===== src/rtl/render_scan_scheduler.sv =====
// Raster-order pixel scheduler: for every screen pixel it scans the block table serially
// through a synchronous read port, resolves doodle/block/background priority and emits one
// colored pixel per valid/ready handshake.
`timescale 1ns / 1ps

module render_scan_scheduler #(
  parameter int unsigned SCREEN_WIDTH  = 400,
  parameter int unsigned SCREEN_HEIGHT = 700,
  parameter int unsigned BLOCK_WIDTH   = 40,
  parameter int unsigned NUM_BLOCKS    = 16,
  parameter int unsigned ADDR_W        = 4
) (
  input  logic              clk,
  input  logic              reset,
  input  logic              start,
  input  logic [31:0]       doodleX,
  input  logic [31:0]       doodleY,
  input  logic [31:0]       minY,
  output logic              blk_rd,
  output logic [ADDR_W-1:0] blk_addr,
  input  logic [31:0]       blk_x,
  input  logic [31:0]       blk_y,
  input  logic              blk_active,
  output logic              pix_valid,
  input  logic              pix_ready,
  output logic [31:0]       pix_x,
  output logic [31:0]       pix_y,
  output logic [23:0]       pix_color,
  output logic              busy,
  output logic              frame_done
);

  localparam logic [31:0]       XLast    = 32'(SCREEN_WIDTH - 1);
  localparam logic [31:0]       YLast    = 32'(SCREEN_HEIGHT - 1);
  localparam logic [31:0]       BlkW     = 32'(BLOCK_WIDTH);
  localparam logic [ADDR_W-1:0] LastK    = ADDR_W'(NUM_BLOCKS - 1);
  localparam logic [23:0]       ColBkgnd = 24'h0FAF0F;
  localparam logic [23:0]       ColBlock = 24'hFF000F;
  localparam logic [23:0]       ColDood  = 24'h00FF00;

  typedef enum logic [1:0] {
    StIdle,
    StFetch,
    StResolve,
    StEmit
  } state_e;

  state_e            state_q, state_d;
  logic [ADDR_W-1:0] k_q, k_d;
  logic              rd_q, rd_d;
  logic              hit_q, hit_d;
  logic [31:0]       x_q, x_d;
  logic [31:0]       y_q, y_d;
  logic [31:0]       dx_q, dx_d;
  logic [31:0]       dy_q, dy_d;
  logic [31:0]       miny_q, miny_d;
  logic              pix_valid_q, pix_valid_d;
  logic [31:0]       pix_x_q, pix_x_d;
  logic [31:0]       pix_y_q, pix_y_d;
  logic [23:0]       pix_color_q, pix_color_d;
  logic              busy_q, busy_d;
  logic              done_q, done_d;
  logic              blk_rd_c;
  logic [ADDR_W-1:0] blk_addr_c;

  logic              blk_match;
  logic              dhit;
  logic              final_hit;

  // Entry read last cycle is compared now; the subtraction form avoids blk_x+width wrap.
  assign blk_match = rd_q && blk_active && (blk_y == y_q) && (x_q >= blk_x) &&
                     ((x_q - blk_x) < BlkW);
  // Screen-space doodle row wraps mod 2^32 when the camera is above the doodle.
  assign dhit      = (dx_q == x_q) && ((dy_q - miny_q) == y_q);
  assign final_hit = hit_q | blk_match;

  // Next-state, read-port and pixel-register logic.
  always_comb begin
    state_d     = state_q;
    k_d         = k_q;
    hit_d       = hit_q;
    x_d         = x_q;
    y_d         = y_q;
    dx_d        = dx_q;
    dy_d        = dy_q;
    miny_d      = miny_q;
    pix_valid_d = pix_valid_q;
    pix_x_d     = pix_x_q;
    pix_y_d     = pix_y_q;
    pix_color_d = pix_color_q;
    busy_d      = busy_q;
    done_d      = 1'b0;
    blk_rd_c    = 1'b0;
    blk_addr_c  = '0;

    case (state_q)
      StIdle: begin
        if (start) begin
          dx_d    = doodleX;
          dy_d    = doodleY;
          miny_d  = minY;
          x_d     = '0;
          y_d     = '0;
          k_d     = '0;
          busy_d  = 1'b1;
          state_d = StFetch;
        end
      end

      StFetch: begin
        blk_rd_c   = 1'b1;
        blk_addr_c = k_q;
        hit_d      = (k_q == '0) ? 1'b0 : (hit_q | blk_match);
        if (k_q == LastK) begin
          k_d     = '0;
          state_d = StResolve;
        end else begin
          k_d = k_q + ADDR_W'(1);
        end
      end

      StResolve: begin
        pix_valid_d = 1'b1;
        pix_x_d     = x_q;
        pix_y_d     = y_q;
        if (dhit) begin
          pix_color_d = ColDood;
        end else if (final_hit) begin
          pix_color_d = ColBlock;
        end else begin
          pix_color_d = ColBkgnd;
        end
        state_d = StEmit;
      end

      StEmit: begin
        if (pix_ready) begin
          pix_valid_d = 1'b0;
          if (x_q == XLast) begin
            x_d = '0;
            if (y_q == YLast) begin
              done_d  = 1'b1;
              busy_d  = 1'b0;
              state_d = StIdle;
            end else begin
              y_d     = y_q + 32'd1;
              state_d = StFetch;
            end
          end else begin
            x_d     = x_q + 32'd1;
            state_d = StFetch;
          end
        end
      end

      default: state_d = StIdle;
    endcase

    rd_d = blk_rd_c;
  end

  // State and datapath registers; reset aborts any frame in flight.
  always_ff @(posedge clk or posedge reset) begin
    if (reset) begin
      state_q     <= StIdle;
      k_q         <= '0;
      rd_q        <= 1'b0;
      hit_q       <= 1'b0;
      x_q         <= '0;
      y_q         <= '0;
      dx_q        <= '0;
      dy_q        <= '0;
      miny_q      <= '0;
      pix_valid_q <= 1'b0;
      pix_x_q     <= '0;
      pix_y_q     <= '0;
      pix_color_q <= '0;
      busy_q      <= 1'b0;
      done_q      <= 1'b0;
    end else begin
      state_q     <= state_d;
      k_q         <= k_d;
      rd_q        <= rd_d;
      hit_q       <= hit_d;
      x_q         <= x_d;
      y_q         <= y_d;
      dx_q        <= dx_d;
      dy_q        <= dy_d;
      miny_q      <= miny_d;
      pix_valid_q <= pix_valid_d;
      pix_x_q     <= pix_x_d;
      pix_y_q     <= pix_y_d;
      pix_color_q <= pix_color_d;
      busy_q      <= busy_d;
      done_q      <= done_d;
    end
  end

  assign blk_rd     = blk_rd_c;
  assign blk_addr   = blk_addr_c;
  assign pix_valid  = pix_valid_q;
  assign pix_x      = pix_x_q;
  assign pix_y      = pix_y_q;
  assign pix_color  = pix_color_q;
  assign busy       = busy_q;
  assign frame_done = done_q;

endmodule


===== config.mk =====
export PLATFORM = ihp-sg13g2
export DESIGN_NAME = render_scan_scheduler
export DESIGN_NICKNAME = d
export VERILOG_FILES = /design/src/rtl/render_scan_scheduler.sv
export SDC_FILE = /design/constraint.sdc
export NUM_CORES = 1
export LEC_CHECK = 0
export BUFFER_PORTS_ARGS = -buffer_cell sg13g2_buf_2
export CAP_MARGIN = 20
export CORE_MARGIN = 18
export CORE_UTILIZATION = 59
export CTS_CLUSTER_SIZE = 7
export DETAILED_ROUTE_END_ITERATION = 8
export PLACE_DENSITY = 0.83
export SETUP_SLACK_MARGIN = 0.5
export SYNTH_ARGS = -nofsm -noshare
export SYNTH_HDL_FRONTEND = slang
export SYNTH_SLANG_ARGS = --single-unit

===== constraint.sdc =====
create_clock -name clk -period 6.14 [get_ports clk]
set_clock_uncertainty 0.1 [all_clocks]
set_input_delay 0.921 -clock clk [delete_from_list [all_inputs] [get_ports clk]]
set_output_delay 0.921 -clock clk [all_outputs]
set_load 0.05 [all_outputs]

# Yosys cells after proc, flatten, opt, wreduce, memory -nomap -nowiden
# Index checks and enable logic that the tools add are counted.
[op_classes] reduce_logical=17 n_eq_ne=15 addsub=5 bitwise=1 magnitude_cmp=2 muxes=33
[op_table] op="two-way mux 32 bit" n=6
[op_table] op="one-hot mux 32 bit (2 select lines)" n=2
[op_table] op="== test 32 bit" n=3
[op_table] op="adder 32 x 1 -> 32 bit, second input constant" n=2
[op_table] op="subtractor 32 bit" n=2
[op_table] op="two-way mux 24 bit" n=2
[op_table] op="== test 32 x 10 -> 1 bit, second input constant" n=1
[op_table] op="== test 32 x 9 -> 1 bit, second input constant" n=1
[op_table] op=">= comparator 32 bit" n=1
[op_table] op="< comparator 32 x 6 -> 1 bit, second input constant" n=1
[op_table] op="two-way mux 1 bit" n=12
[op_table] op="two-way mux 4 bit" n=3
[op_table] op="!= test 2 bit, second input constant" n=6
[op_table] op="AND reduction 5 bit" n=2
[op_table] op="two-way mux 2 bit" n=4
[op_table] op="one-hot mux 2 bit (4 select lines)" n=1
[op_table] op="one-hot mux 4 bit (2 select lines)" n=1
[op_table] op="AND reduction 2 bit" n=3
[op_table] op="AND reduction 3 bit" n=2
[op_table] op="nonzero test 2 bit" n=3
[op_table] op="logical AND 1 bit" n=5
[op_table] op="adder 4 x 1 -> 4 bit, second input constant" n=1
[op_table] op="== test 2 bit, second input constant" n=2
[op_table] op="== test 4 bit, second input constant" n=1
[op_table] op="5 further kinds" n=6
[word_totals] elab_cells=88 regBits=259 inputBits=165

# Longest topological paths before layout
# Gate-level depths: netlist of run 1.
[logic_depth] depth_word=7 mapped_depth=20

# Worst setup path after synthesis of run 1
# Ideal clock, no wire load.
[synth_path] path_kind="input to register" startpoint="input blk_x[6]" endpoint="register pix_color_q[15] (netlist: pix_color[15])" required_ps=5919 stages=15 arrival_time_ps=2763 n_path_buf=3 path_slack_ps=3156 setup_ps=121 cell_sequence="buf_4 -> xnor2_1 -> nand4_1 -> a21o_1 -> buf_4 -> a221oi_1 -> o21ai_1 -> a221oi_1 -> buf_2 -> xor2_1 -> nand4_1 -> nor4_2 -> and4_1 -> a21oi_2 -> or3_1"
[synth_between] elab_chain_cells=6
[synth_lines] element="start, declared" line="21" rtl="input logic [31:0] blk_x,"
[synth_lines] element="subtractor 32 bit or >= comparator 32 bit (tied branches)" line="72, 71"
[synth_lines] element="< comparator 32 x 6 -> 1 bit or logical AND 1 bit (tied branches)" line="72, 71"
[synth_lines] element="logical AND 1 bit (*)" line="71" rtl="assign blk_match = rd_q && blk_active && (blk_y == y_q) && (x_q >= blk_x) &&"
[synth_lines] element="bitwise OR 1 bit (*)" line="75" rtl="assign final_hit = hit_q | blk_match;"
[synth_lines] element="two-way mux 24 bit (*)" line="128" rtl="end else if (final_hit) begin"
[synth_lines] element="two-way mux 24 bit (*)" line="126" rtl="if (dhit) begin"
[synth_lines] element="end signal, assigned" line="193" rtl="pix_color_q <= pix_color_d;"
[synth_lines] element="end, declared" line="60" rtl="logic [23:0] pix_color_q, pix_color_d;"
# Mark *: on every way between the ends. The rest lies on a longest branch, timed or not.
# A chain may end at the register's enable or synchronous reset.

# Worst setup path after layout of run 1
# Same ends and word-level chain as after synthesis.

==> flow_metrics.tcl, run 1 <==
set metrics [dict create \
    syn_area_per_cell_um2 15.6 \
    regToRegStartpoint "x_q[4]" \
    final_util 0.668 \
    regArea_mm2 0.0117 \
    cp.arrival_ns 3.23 \
    clk_pin_slew_ns 0.02 \
    die-area_mm2 0.0653 \
    ys_warn_count 1 \
    max_clock_freq_mhz 318 \
    hold_ws_ns 0.186 \
    synthSimpleGateAreaFrac 0.206 \
    grt_pass1_vias 12900 \
    routed_wl_mm 65.6 \
    via_per_inst 6.75 \
    drt_iter0_drc 989 \
    ys_seq_area_frac 0.412 \
    synth.area.top_cells "dfrbpq_1 41%, mux2_1 8.9%, xnor2_1 7.1%" \
    r2r.worst_path.cells 13 \
    crit_path_end "pix_color[15]" \
    die_x_um 255 \
    n_antenna_cell 0 \
    drt_first_pass_iters 5 \
    drv_cap 0 \
    synth_comb_area_leader "simple AND/OR/NAND/NOR gates" \
    drc_errors 0 \
    gp_congestion 0.579 \
    hold_buffers 0 \
    multi_input_area_mm2 0.0141 \
    slew_headroom 0.802 \
    clockBufferDepth 3 \
    fp.coreArea_mm2 0.0472 \
    drive_gt1_frac 0.161 \
    fillers 2239 \
    fin_crit_sh 0.512 \
    r2r_setup_slack_ns 3.08 \
    status "completed" \
    synthXorXnorAreaFrac 0.0981 \
    tightest_slew_ns 0.497 \
    postCtsSetupRepairBufs 0 \
    start_kind "primary input" \
    dp_slack_ns 2.74 \
    yosysUniqueCellTypes 40 \
    synth_ff_type "dfrbpq_1" \
    wl_per_cell_um 32.6 \
    crit_path_start "blk_x[6]" \
    post-route-min-period_ns 3.14 \
    muxShareOfSynthArea 0.0907 \
    taps 0 \
    root_buffer "buf_8" \
    synth_cells 1817 \
    rsz0062_at_grt "no" \
    leakagePower_nw 1190 \
    cts_tree "built" \
    grt_pass1_wl_mm 96.4 \
    path_class "in -> reg" \
    power_density_mw_per_mm2 208 \
    cp_max_fo 4 \
    synth_compound_area_frac 0.102 \
    cts_sinks 239 \
    dieHeight_um 255 \
    antenna_found_initial 0 \
    required_ns 6.23 \
    ys_ff_latch 239 \
    hp-class "reg -> reg" \
    grtUsageTotal 0.128 \
    final-setup-viol-count 0 \
    netlist_area_mm2 0.0284 \
    areaGrowthSynthToFinish_pct 10.9 \
    p_total_mw 6.57 \
    synth_top_area_frac 0.412 \
    reg2reg_to "pix_color[15]" \
    post_cts_resized 0 \
    insertion_delay_ns 0.32 \
    htree_levels 3 \
    ant_nets 0 \
    vias 13600 \
    fin_setup_tns_ns 0 \
    cts_buffers 44 \
    grt.overflow.total 0 \
    nNetsFinal 2173 \
    fin_ws_ns 3.00 \
    io_pins 261 \
    initial_utilization 0.603 \
    hold_viol 0 \
    rows 57 \
    synth_area_leader_cell "dfrbpq_1" \
    drv_fanout 0 \
    grt_max_degree 9 \
    portBuffers 256 \
    worst_ir_drop_vdd_mv 3.59 \
    endpoint_kind "flop" \
    dp_hpwl_mm 53.3 \
    drv_slew 0 \
]
registers in the layout, summed over array words and instances, names as in the netlist, 32 cells and up:
register	cells
dy_q	32
miny_q	32
x_q	32
y_q	32
pix_y	32
pix_x	32
dx_q	32
layout by cell type, fill, tap and decap left out, types with 4 or more instances in the layout:
| cell type | count |
|---|---|
| buf_2 | 256 |
| dfrbpq_1 | 239 |
| nor2_1 | 146 |
| mux2_1 | 140 |
| xnor2_1 | 139 |
| o21ai_1 | 128 |
| nand2_1 | 124 |
| buf_1 | 118 |
| inv_1 | 76 |
| nand2b_1 | 70 |
| nor2b_1 | 66 |
| a21oi_1 | 59 |
| xor2_1 | 53 |
| nand4_1 | 45 |
| nand3_1 | 44 |
| buf_16 | 41 |
| a21o_1 | 35 |
| nor4_1 | 34 |
| and2_1 | 33 |
| a221oi_1 | 32 |
| nor3_1 | 27 |
| a22oi_1 | 25 |
| or2_1 | 16 |
| and4_1 | 11 |
| and3_1 | 9 |
| buf_8 | 9 |
| nand3b_1 | 7 |
| or3_1 | 5 |
| nor3_2 | 4 |
| tielo | 4 |
routing by layer:
layer	wire length [um]	track usage	vias to the layer above
Metal4	3880	0.00564	8
Metal5	96	0	-
Metal2	35100	0.339	6326
Metal3	26600	0.185	624
Metal1	-	-	6636
Yosys cell counts, types with 2 or more instances:
master	instances
nand3b_1	7
nor4_1	34
nand2b_1	70
or4_1	3
nand4_1	45
nor3_2	4
nor2b_2	3
and3_1	9
nor3_1	27
buf_8	14
dfrbpq_1	239
nand2_1	124
nor2_2	3
inv_1	75
buf_4	17
o21ai_1	128
buf_1	145
a22oi_1	25
nand3_1	44
or3_1	5
nand2b_2	2
or2_1	16
buf_2	55
a21oi_1	59
a221oi_1	32
nor2b_1	66
xnor2_1	139
nor4_2	3
a21o_1	35
xor2_1	53
and4_1	11
and2_1	33
mux2_1	140
nor2_1	146
worst max-delay path, stage by stage:
cell and delay (ns):
buf_2 0.08, xnor2_1 0.10, nand4_1 0.13, a21o_1 0.16, a221oi_1 0.29, o21ai_1 0.20
a221oi_1 0.32, xor2_1 0.19, nand4_1 0.19, nor4_2 0.15, and4_1 0.25, a21oi_2 0.10
or3_1 0.16
report_power, final:
part | switching [mW] | internal [mW] | total (mW)
sequential | 0.277 | 2.62 | 2.90
clock | 0.512 | 1.07 | 1.59
combinational | 1.19 | 0.892 | 2.09
total | 1.98 | 4.59 | 6.57
kinds of logic after synthesis:
| group | Yosys count |
|---|---|
| simple gates | 657 |
| buf+inv | 307 |
| compound gates | 280 |
| flops | 239 |
| xor+xnor | 192 |
| mux | 141 |
| other cells | 1 |
final cells by class:
class,instances,area share
Multi-Input combinational cell,1270,0.448
Inverter,75,0.0129
Tie cell,4,0.000921
Clock buffer,50,0.0657
Sequential cell,239,0.371
Clock inverter,1,0.000173
Timing Repair Buffer,374,0.101
stage by stage:
| step | area [um^2] | cells |
|---|---|---|
| after global routing | 31500 | 2013 |
| after CTS | 31500 | 2013 |
| after floorplan | 28400 | 1820 |
| after detailed placement | 29400 | 1962 |
| after global placement | 29400 | 1962 |
| final | 31500 | 2013 |
worst min path at each step:
stage,cells after the start,slack (ns),endpoint,from
floorplan,2,0.18,hit_q,hit_q
global placement,2,0.17,pix_y[1],pix_y[1]
detailed placement,2,0.18,pix_y[1],pix_y[1]
CTS,2,0.18,pix_y[1],pix_y[1]
global route,2,0.21,pix_x[3],pix_x[3]
finish,2,0.19,pix_y[1],pix_y[1]
Power figures use the tool's default switching activity.
==> inputs of run 2 (changes only) <==
==> constraint.sdc (replaced) <==
create_clock -name clk -period 3.05 [get_ports clk]
set_clock_uncertainty 0.1 [all_clocks]
set_input_delay 0.4575 -clock clk [delete_from_list [all_inputs] [get_ports clk]]
set_output_delay 0.4575 -clock clk [all_outputs]
set_load 0.05 [all_outputs]
==> run 2 against run 1 <==
Compared with the run above:
- utilization increased by 1.3 points
- flip-flop and latch count unchanged
- clock power up 100%
- hold slack worse by 0.0042 ns
- cell area up 2.0%
- count of clock-buffer cells in the layout unchanged
- critical path type is now reg -> reg
- critical endpoint unchanged
- largest cell class unchanged
==> flow_metrics.tcl, run 2 (same netlist as run 1, synthesis figures left out) <==
set metrics [dict create \
    status "completed" \
    clk_pin_slew_ns 0.03 \
    initial_utilization 0.603 \
    drt_iter0_drc 1074 \
    wl_per_cell_um 31.9 \
    ant_nets 0 \
    max_clock_freq_mhz 394 \
    dieHeight_um 255 \
    hp-start "pix_x[8]" \
    fin_setup_tns_ns 0 \
    dp_hpwl_mm 52.5 \
    tightest_slew_ns 0.307 \
    cp_max_fo 6 \
    finalNonFillerCells 2055 \
    wl_metal2_mm 33.9 \
    fin_crit_sh 0.832 \
    slew_headroom 0.878 \
    drt_first_pass_iters 6 \
    cp.arrival_ns 2.63 \
    portBuffers 256 \
    grt_pass1_vias 13100 \
    clockBufferDepth 3 \
    whs_path_depth 2 \
    layout_commonest_cell "buf_2" \
    reg2reg_to "pix_color[15]" \
    antenna_found_initial 0 \
    worst_ir_drop_vdd_mv 7.08 \
    taps 0 \
    fp.coreArea_mm2 0.0472 \
    r2r_setup_slack_ns 0.51 \
    cts_tree "built" \
    drive_gt1_frac 0.192 \
    power_density_mw_per_mm2 417 \
    routed_wl_mm 65.5 \
    regToRegStartpoint "x_q[24]" \
    endpoint_kind "flop" \
    vias 13700 \
    placedCellCount 1969 \
    htree_levels 3 \
    root_buffer "buf_8" \
    gp_congestion 0.579 \
    fin_ws_ns 0.512 \
    rows 57 \
    rsz0062_at_grt "yes" \
    dp_slack_ns 0.101 \
    io_pins 261 \
    grt_pass1_wl_mm 96.2 \
    grt_max_degree 9 \
    required_ns 3.14 \
    cts_buffers 44 \
    start_kind "flop" \
    drc_errors 0 \
    n_antenna_cell 0 \
    drv_slew 0 \
    drv_fanout 0 \
    post-route-min-period_ns 2.54 \
    leakagePower_nw 1170 \
    hold_viol 0 \
    grt.overflow.total 0 \
    grtUsageTotal 0.127 \
    die_x_um 255 \
    die-area_mm2 0.0653 \
    areaGrowthSynthToFinish_pct 13.1 \
    drv_cap 0 \
    nNetsFinal 2215 \
    hp-class "reg -> reg" \
    metal4_length_mm 4.40 \
    via_per_inst 6.64 \
    r2r.worst_path.cells 11 \
    path_class "reg -> reg" \
    hold_buffers 0 \
    holdPathEnd "pix_x[8]" \
    route.metal3.wl_mm 27.0 \
    insertion_delay_ns 0.31 \
    final-setup-viol-count 0 \
    cts_sinks 239 \
    final_cell_mix "272 x buf_2, 226 x dfrbpq_1, 144 x nor2_1" \
]
-- run 2: changes by cell type in the layout (fill, tap and decap cells not counted), sizes merged --
cell,delta
buf,+42
-- run 2: worst max-delay path by stage --
stage,startpoint,end,slack (ns),cells past startpoint
3_3_place_gp,blk_x[6],pix_color[15],0.21,13
6_report,x_q[24],pix_color[15],0.51,11
3_5_place_dp,blk_x[6],pix_color[15],0.10,13
2_1_floorplan,blk_x[6],pix_color[15],0.53,15
4_1_cts,dy_q[7],pix_color[15],0.47,12
5_1_grt,dy_q[0],pix_color[15],0.39,12
-- run 2: cell type report --
cell class                      count  area, um^2
Multi-Input combinational cell   1270       14300
Timing Repair Buffer              416        3600
Clock buffer                       50        2070
Clock inverter                      1        5.44
Inverter                           75         414
Tie cell                            4        29.0
Sequential cell                   239       11700
Fill cell                        2155       15000
-- run 2: worst max-delay path: stages, from the launching register on --
cell and delay (ns):
dfrbpq_1 0.23, xnor2_1 0.20, nand4_1 0.20, nor4_2 0.27, nand4_1 0.18, nor4_2 0.12
nand4_1 0.17, nor4_2 0.12, nand4_1 0.25, nor4_2 0.18, and4_2 0.27, or3_1 0.12
-- run 2: through the flow --
stage | utilization | instance area, um^2 | hold WS [ns] | power, mW
after floorplan | - | 28400 | 0.176 | 9.13
after global placement | 0.626 | 29500 | 0.173 | 9.82
after detailed placement | 0.626 | 29500 | 0.181 | 9.97
after CTS | 0.673 | 31700 | 0.181 | 13.2
after global routing | 0.682 | 32200 | 0.162 | 13.9
final | 0.682 | 32200 | 0.182 | 13.4
-- run 2: where the power goes --
| group | switching, mW | total (mW) | internal [mW] |
|---|---|---|---|
| clock network | 1.03 | 3.19 | 2.16 |
| logic | 2.47 | 4.37 | 1.90 |
| registers | 0.550 | 5.84 | 5.29 |
-- run 2: repair_timing --
action                                  in CTS  in global routing
setup buffers                                7                 28
gates resized for setup                     14                 50
endpoints found under the setup margin      13                 14
pin swaps                                   11                 35
-- run 2: metal layers --
metal   global-route usage  vias up  part of all wire
Metal1                   -     6713                 -
Metal2               0.327     6333              0.52
Metal3               0.188      601              0.41
Metal4             0.00929        6             0.067
Metal5                   0        -            0.0016
==> inputs of run 3 (changes only) <==
--- a/config.mk
+++ b/config.mk
@@ -5,13 +5,14 @@
 export SDC_FILE = /design/constraint.sdc
 export NUM_CORES = 1
 export LEC_CHECK = 0
+export ABC_AREA = 1
 export BUFFER_PORTS_ARGS = -buffer_cell sg13g2_buf_2
 export CAP_MARGIN = 20
 export CORE_MARGIN = 18
-export CORE_UTILIZATION = 59
+export CORE_UTILIZATION = 52
 export CTS_CLUSTER_SIZE = 7
 export DETAILED_ROUTE_END_ITERATION = 8
-export PLACE_DENSITY = 0.83
+export PLACE_DENSITY = 0.79
 export SETUP_SLACK_MARGIN = 0.5
 export SYNTH_ARGS = -nofsm -noshare
 export SYNTH_HDL_FRONTEND = slang
==> constraint.sdc (replaced) <==
create_clock -name clk -period 2.2 [get_ports clk]
set_clock_uncertainty 0.1 [all_clocks]
set_input_delay 0.33 -clock clk [delete_from_list [all_inputs] [get_ports clk]]
set_output_delay 0.33 -clock clk [all_outputs]
set_load 0.05 [all_outputs]
==> run 3 against run 2 <==
Compared with the run above:
- the run now ends with negative setup slack unresolved
- global-route usage is 1.0 points higher
- wire length is 16% higher
- largest cell class unchanged
- die area is 1.2% higher
- non-clock buffer count is 503 higher
- critical path depth is 24 higher
- via count is 18% higher
- largest power group is now combinational cells
- hold slack worse by 0.081 ns
- synthesized cell count is 1.7% lower
- register-to-register slack worse by 1.4 ns
- count of clock-buffer cells in the layout stayed put
- flip-flop and latch count stayed put
- cell count is 30% higher
==> flow_metrics.tcl, run 3 <==
set metrics [dict create \
    drt_iter0_drc 1513 \
    synth_most_common_cell "nor2_1" \
    cts_tree "built" \
    drv_cap 0 \
    max_clock_freq_mhz 323 \
    io_pins 261 \
    nNetsFinal 2837 \
    synth_area_leader_cell "dfrbpq_1" \
    gp_congestion 0.552 \
    rsz0062_at_grt "yes" \
    yosysUniqueCellTypes 34 \
    root_buffer "buf_8" \
    synth_top_area_frac 0.461 \
    taps 0 \
    grt_max_degree 9 \
    final-setup-viol-count 38 \
    p_sw_mw 8.30 \
    routed_wl_mm 76.0 \
    hp-class "in -> reg" \
    clockBufferDepth 3 \
    clockPowerShare 0.189 \
    power.internal_mw 15.3 \
    drc_errors 0 \
    htree_levels 3 \
    layout_commonest_cell "buf_1" \
    synth_ff_type "dfrbpq_1" \
    via_per_inst 6.03 \
    fin_ws_ns -0.899 \
    power_density_mw_per_mm2 671 \
    pwr-share-seq 0.394 \
    hp-start "doodleY[4]" \
    syn_area_per_cell_um2 14.2 \
    fin_crit_sh 1.41 \
    n_antenna_cell 0 \
    portBuffers 256 \
    start_kind "flop" \
    ant_nets 0 \
    cp_max_fo 4 \
    switching_share 0.352 \
    wl_per_cell_um 28.4 \
    ys_seq_area_frac 0.461 \
    synth.area.top_cells "dfrbpq_1 46%, nor2_1 9.2%, a21oi_1 6.3%" \
    cts_buffers 44 \
    path_class "reg -> reg" \
    post-route-min-period_ns 3.10 \
    hold_viol 0 \
    hold_ws_ns 0.101 \
    die-area_mm2 0.0661 \
    cpMostUsedCell "buf_1" \
    final_util 0.726 \
    r2r.worst_path.cells 35 \
    metal3_usage 0.228 \
    ys_warn_count 1 \
    cp_slowest_cell "dfrbpq_2" \
    netlist_area_mm2 0.0254 \
    crit_path_start "x_q[3]" \
    drt_first_pass_iters 5 \
    leakagePower_nw 1130 \
    grt.overflow.total 0 \
    grt_pass1_wl_mm 106 \
    dp_hpwl_mm 52.6 \
    slew_headroom 0.868 \
    metal2_usage 0.311 \
    cpPeakStageDelay_ns 0.22 \
    violations "negative setup slack" \
    status "finished, violations left" \
    clk_pin_slew_ns 0.02 \
    drv_slew 0 \
    antenna_found_initial 0 \
    regToRegStartpoint "x_q[3]" \
    regArea_mm2 0.0117 \
    cts_sinks 239 \
    final_cell_mix "563 x buf_1, 333 x buf_2, 278 x nor2_1" \
    worst_ir_drop_vdd_mv 15.9 \
    grt_pass1_vias 15200 \
    fillers 2041 \
    drive_gt1_frac 0.245 \
    required_ns 2.28 \
    fp.coreArea_mm2 0.0484 \
    vias 16100 \
    cp.arrival_ns 3.18 \
    whs_path_depth 3 \
    grtUsagemetal4 0.0201 \
    grtUsageTotal 0.137 \
    comb_power_share 0.417 \
    synth_common_cells "323 x nor2_1, 239 x dfrbpq_1, 202 x inv_1" \
    synth_cells 1786 \
    grt_busiest_layer "Metal2" \
    dieHeight_um 257 \
    drv_fanout 0 \
    initial_utilization 0.525 \
    rows 58 \
    areaGrowthSynthToFinish_pct 38.3 \
    multi_input_area_mm2 0.0122 \
    tightest_slew_ns 0.331 \
    die_x_um 257 \
    ys_ff_latch 239 \
    insertion_delay_ns 0.31 \
    endpoint_kind "flop" \
]
[run 3: per-layer routing]
layer   routed length (um)  up-vias  part of all wire
Metal2               33100     7224              0.44
Metal3               33900     1156              0.45
Metal5                 234        -            0.0031
Metal4                8740       48              0.11
Metal1                   -     7705                 -
[run 3: area by class of cell]
| type | count | share of cell area |
|---|---|---|
| tie | 4 | 0.000826 |
| clock buffer | 50 | 0.0589 |
| sequential | 239 | 0.334 |
| multi-input combinational | 1231 | 0.347 |
| inverter | 233 | 0.0415 |
| timing repair buffer | 919 | 0.218 |
| clock inverter | 1 | 0.000155 |
[run 3: power groups by stage]
| stage | Combinational (mW) | Sequential (mW) | Clock, mW |
|---|---|---|---|
| finish | 9.83 | 9.30 | 4.45 |
| global route | 10.6 | 9.43 | 4.61 |
| CTS | 9.30 | 9.25 | 4.42 |
| detailed placement | 8.92 | 9.26 | 0 |
| global placement | 8.65 | 9.20 | 0 |
| floorplan | 5.17 | 10.0 | 0 |
[run 3: per-stage QoR]
step	cells	worst slack [ns]	power [mW]	TNS, ns	cell area, um^2
final	2677	-0.899	23.6	-18.78	35200
after global routing	2677	-1.07	24.6	-24.14	35200
after CTS	2610	-0.666	23.0	-9.21	34300
after detailed placement	2429	-1.01	18.2	-8.84	30600
after global placement	2429	-1.00	17.9	-7.33	30600
after floorplan	1789	-0.362	15.2	-2.28	25600
[run 3: what timing repair did]
item	4_1_cts	5_1_grt
hold buffers	0	0
setup buffers	130	67
gates resized for setup	132	103
endpoints found under the setup margin	77	109
pin swaps	71	57
[run 3: logic make-up after synthesis]
group / count (synthesis) / share of synthesized area
muxes: 38 / 0.0271
other: 1 / 0.000286
AOI/OAI and AO/OA: 278 / 0.103
and+or+nand+nor: 799 / 0.257
DFF: 239 / 0.461
buffers and inverters: 315 / 0.0851
xor gates and xnor gates: 116 / 0.0663
[run 3: final timing paths]
kind	to	slack, ns
max in group asynchronous	pix_y[24]	1.15
worst max-delay path	x_q[11]	-0.90
min in group asynchronous	rd_q	0.30
worst max register to register	x_q[11]	-0.90
worst min-delay path	dy_q[4]	0.10
worst min register to register	pix_x[30]	0.20
[run 3: worst max-delay path, delay by kind of cell, from the launching register on]
family / cells / cell delay, ns
buffers and inverters: 31 / 2.17
and+or+nand+nor: 3 / 0.43
DFF: 1 / 0.22
AOI/OAI and AO/OA: 1 / 0.06
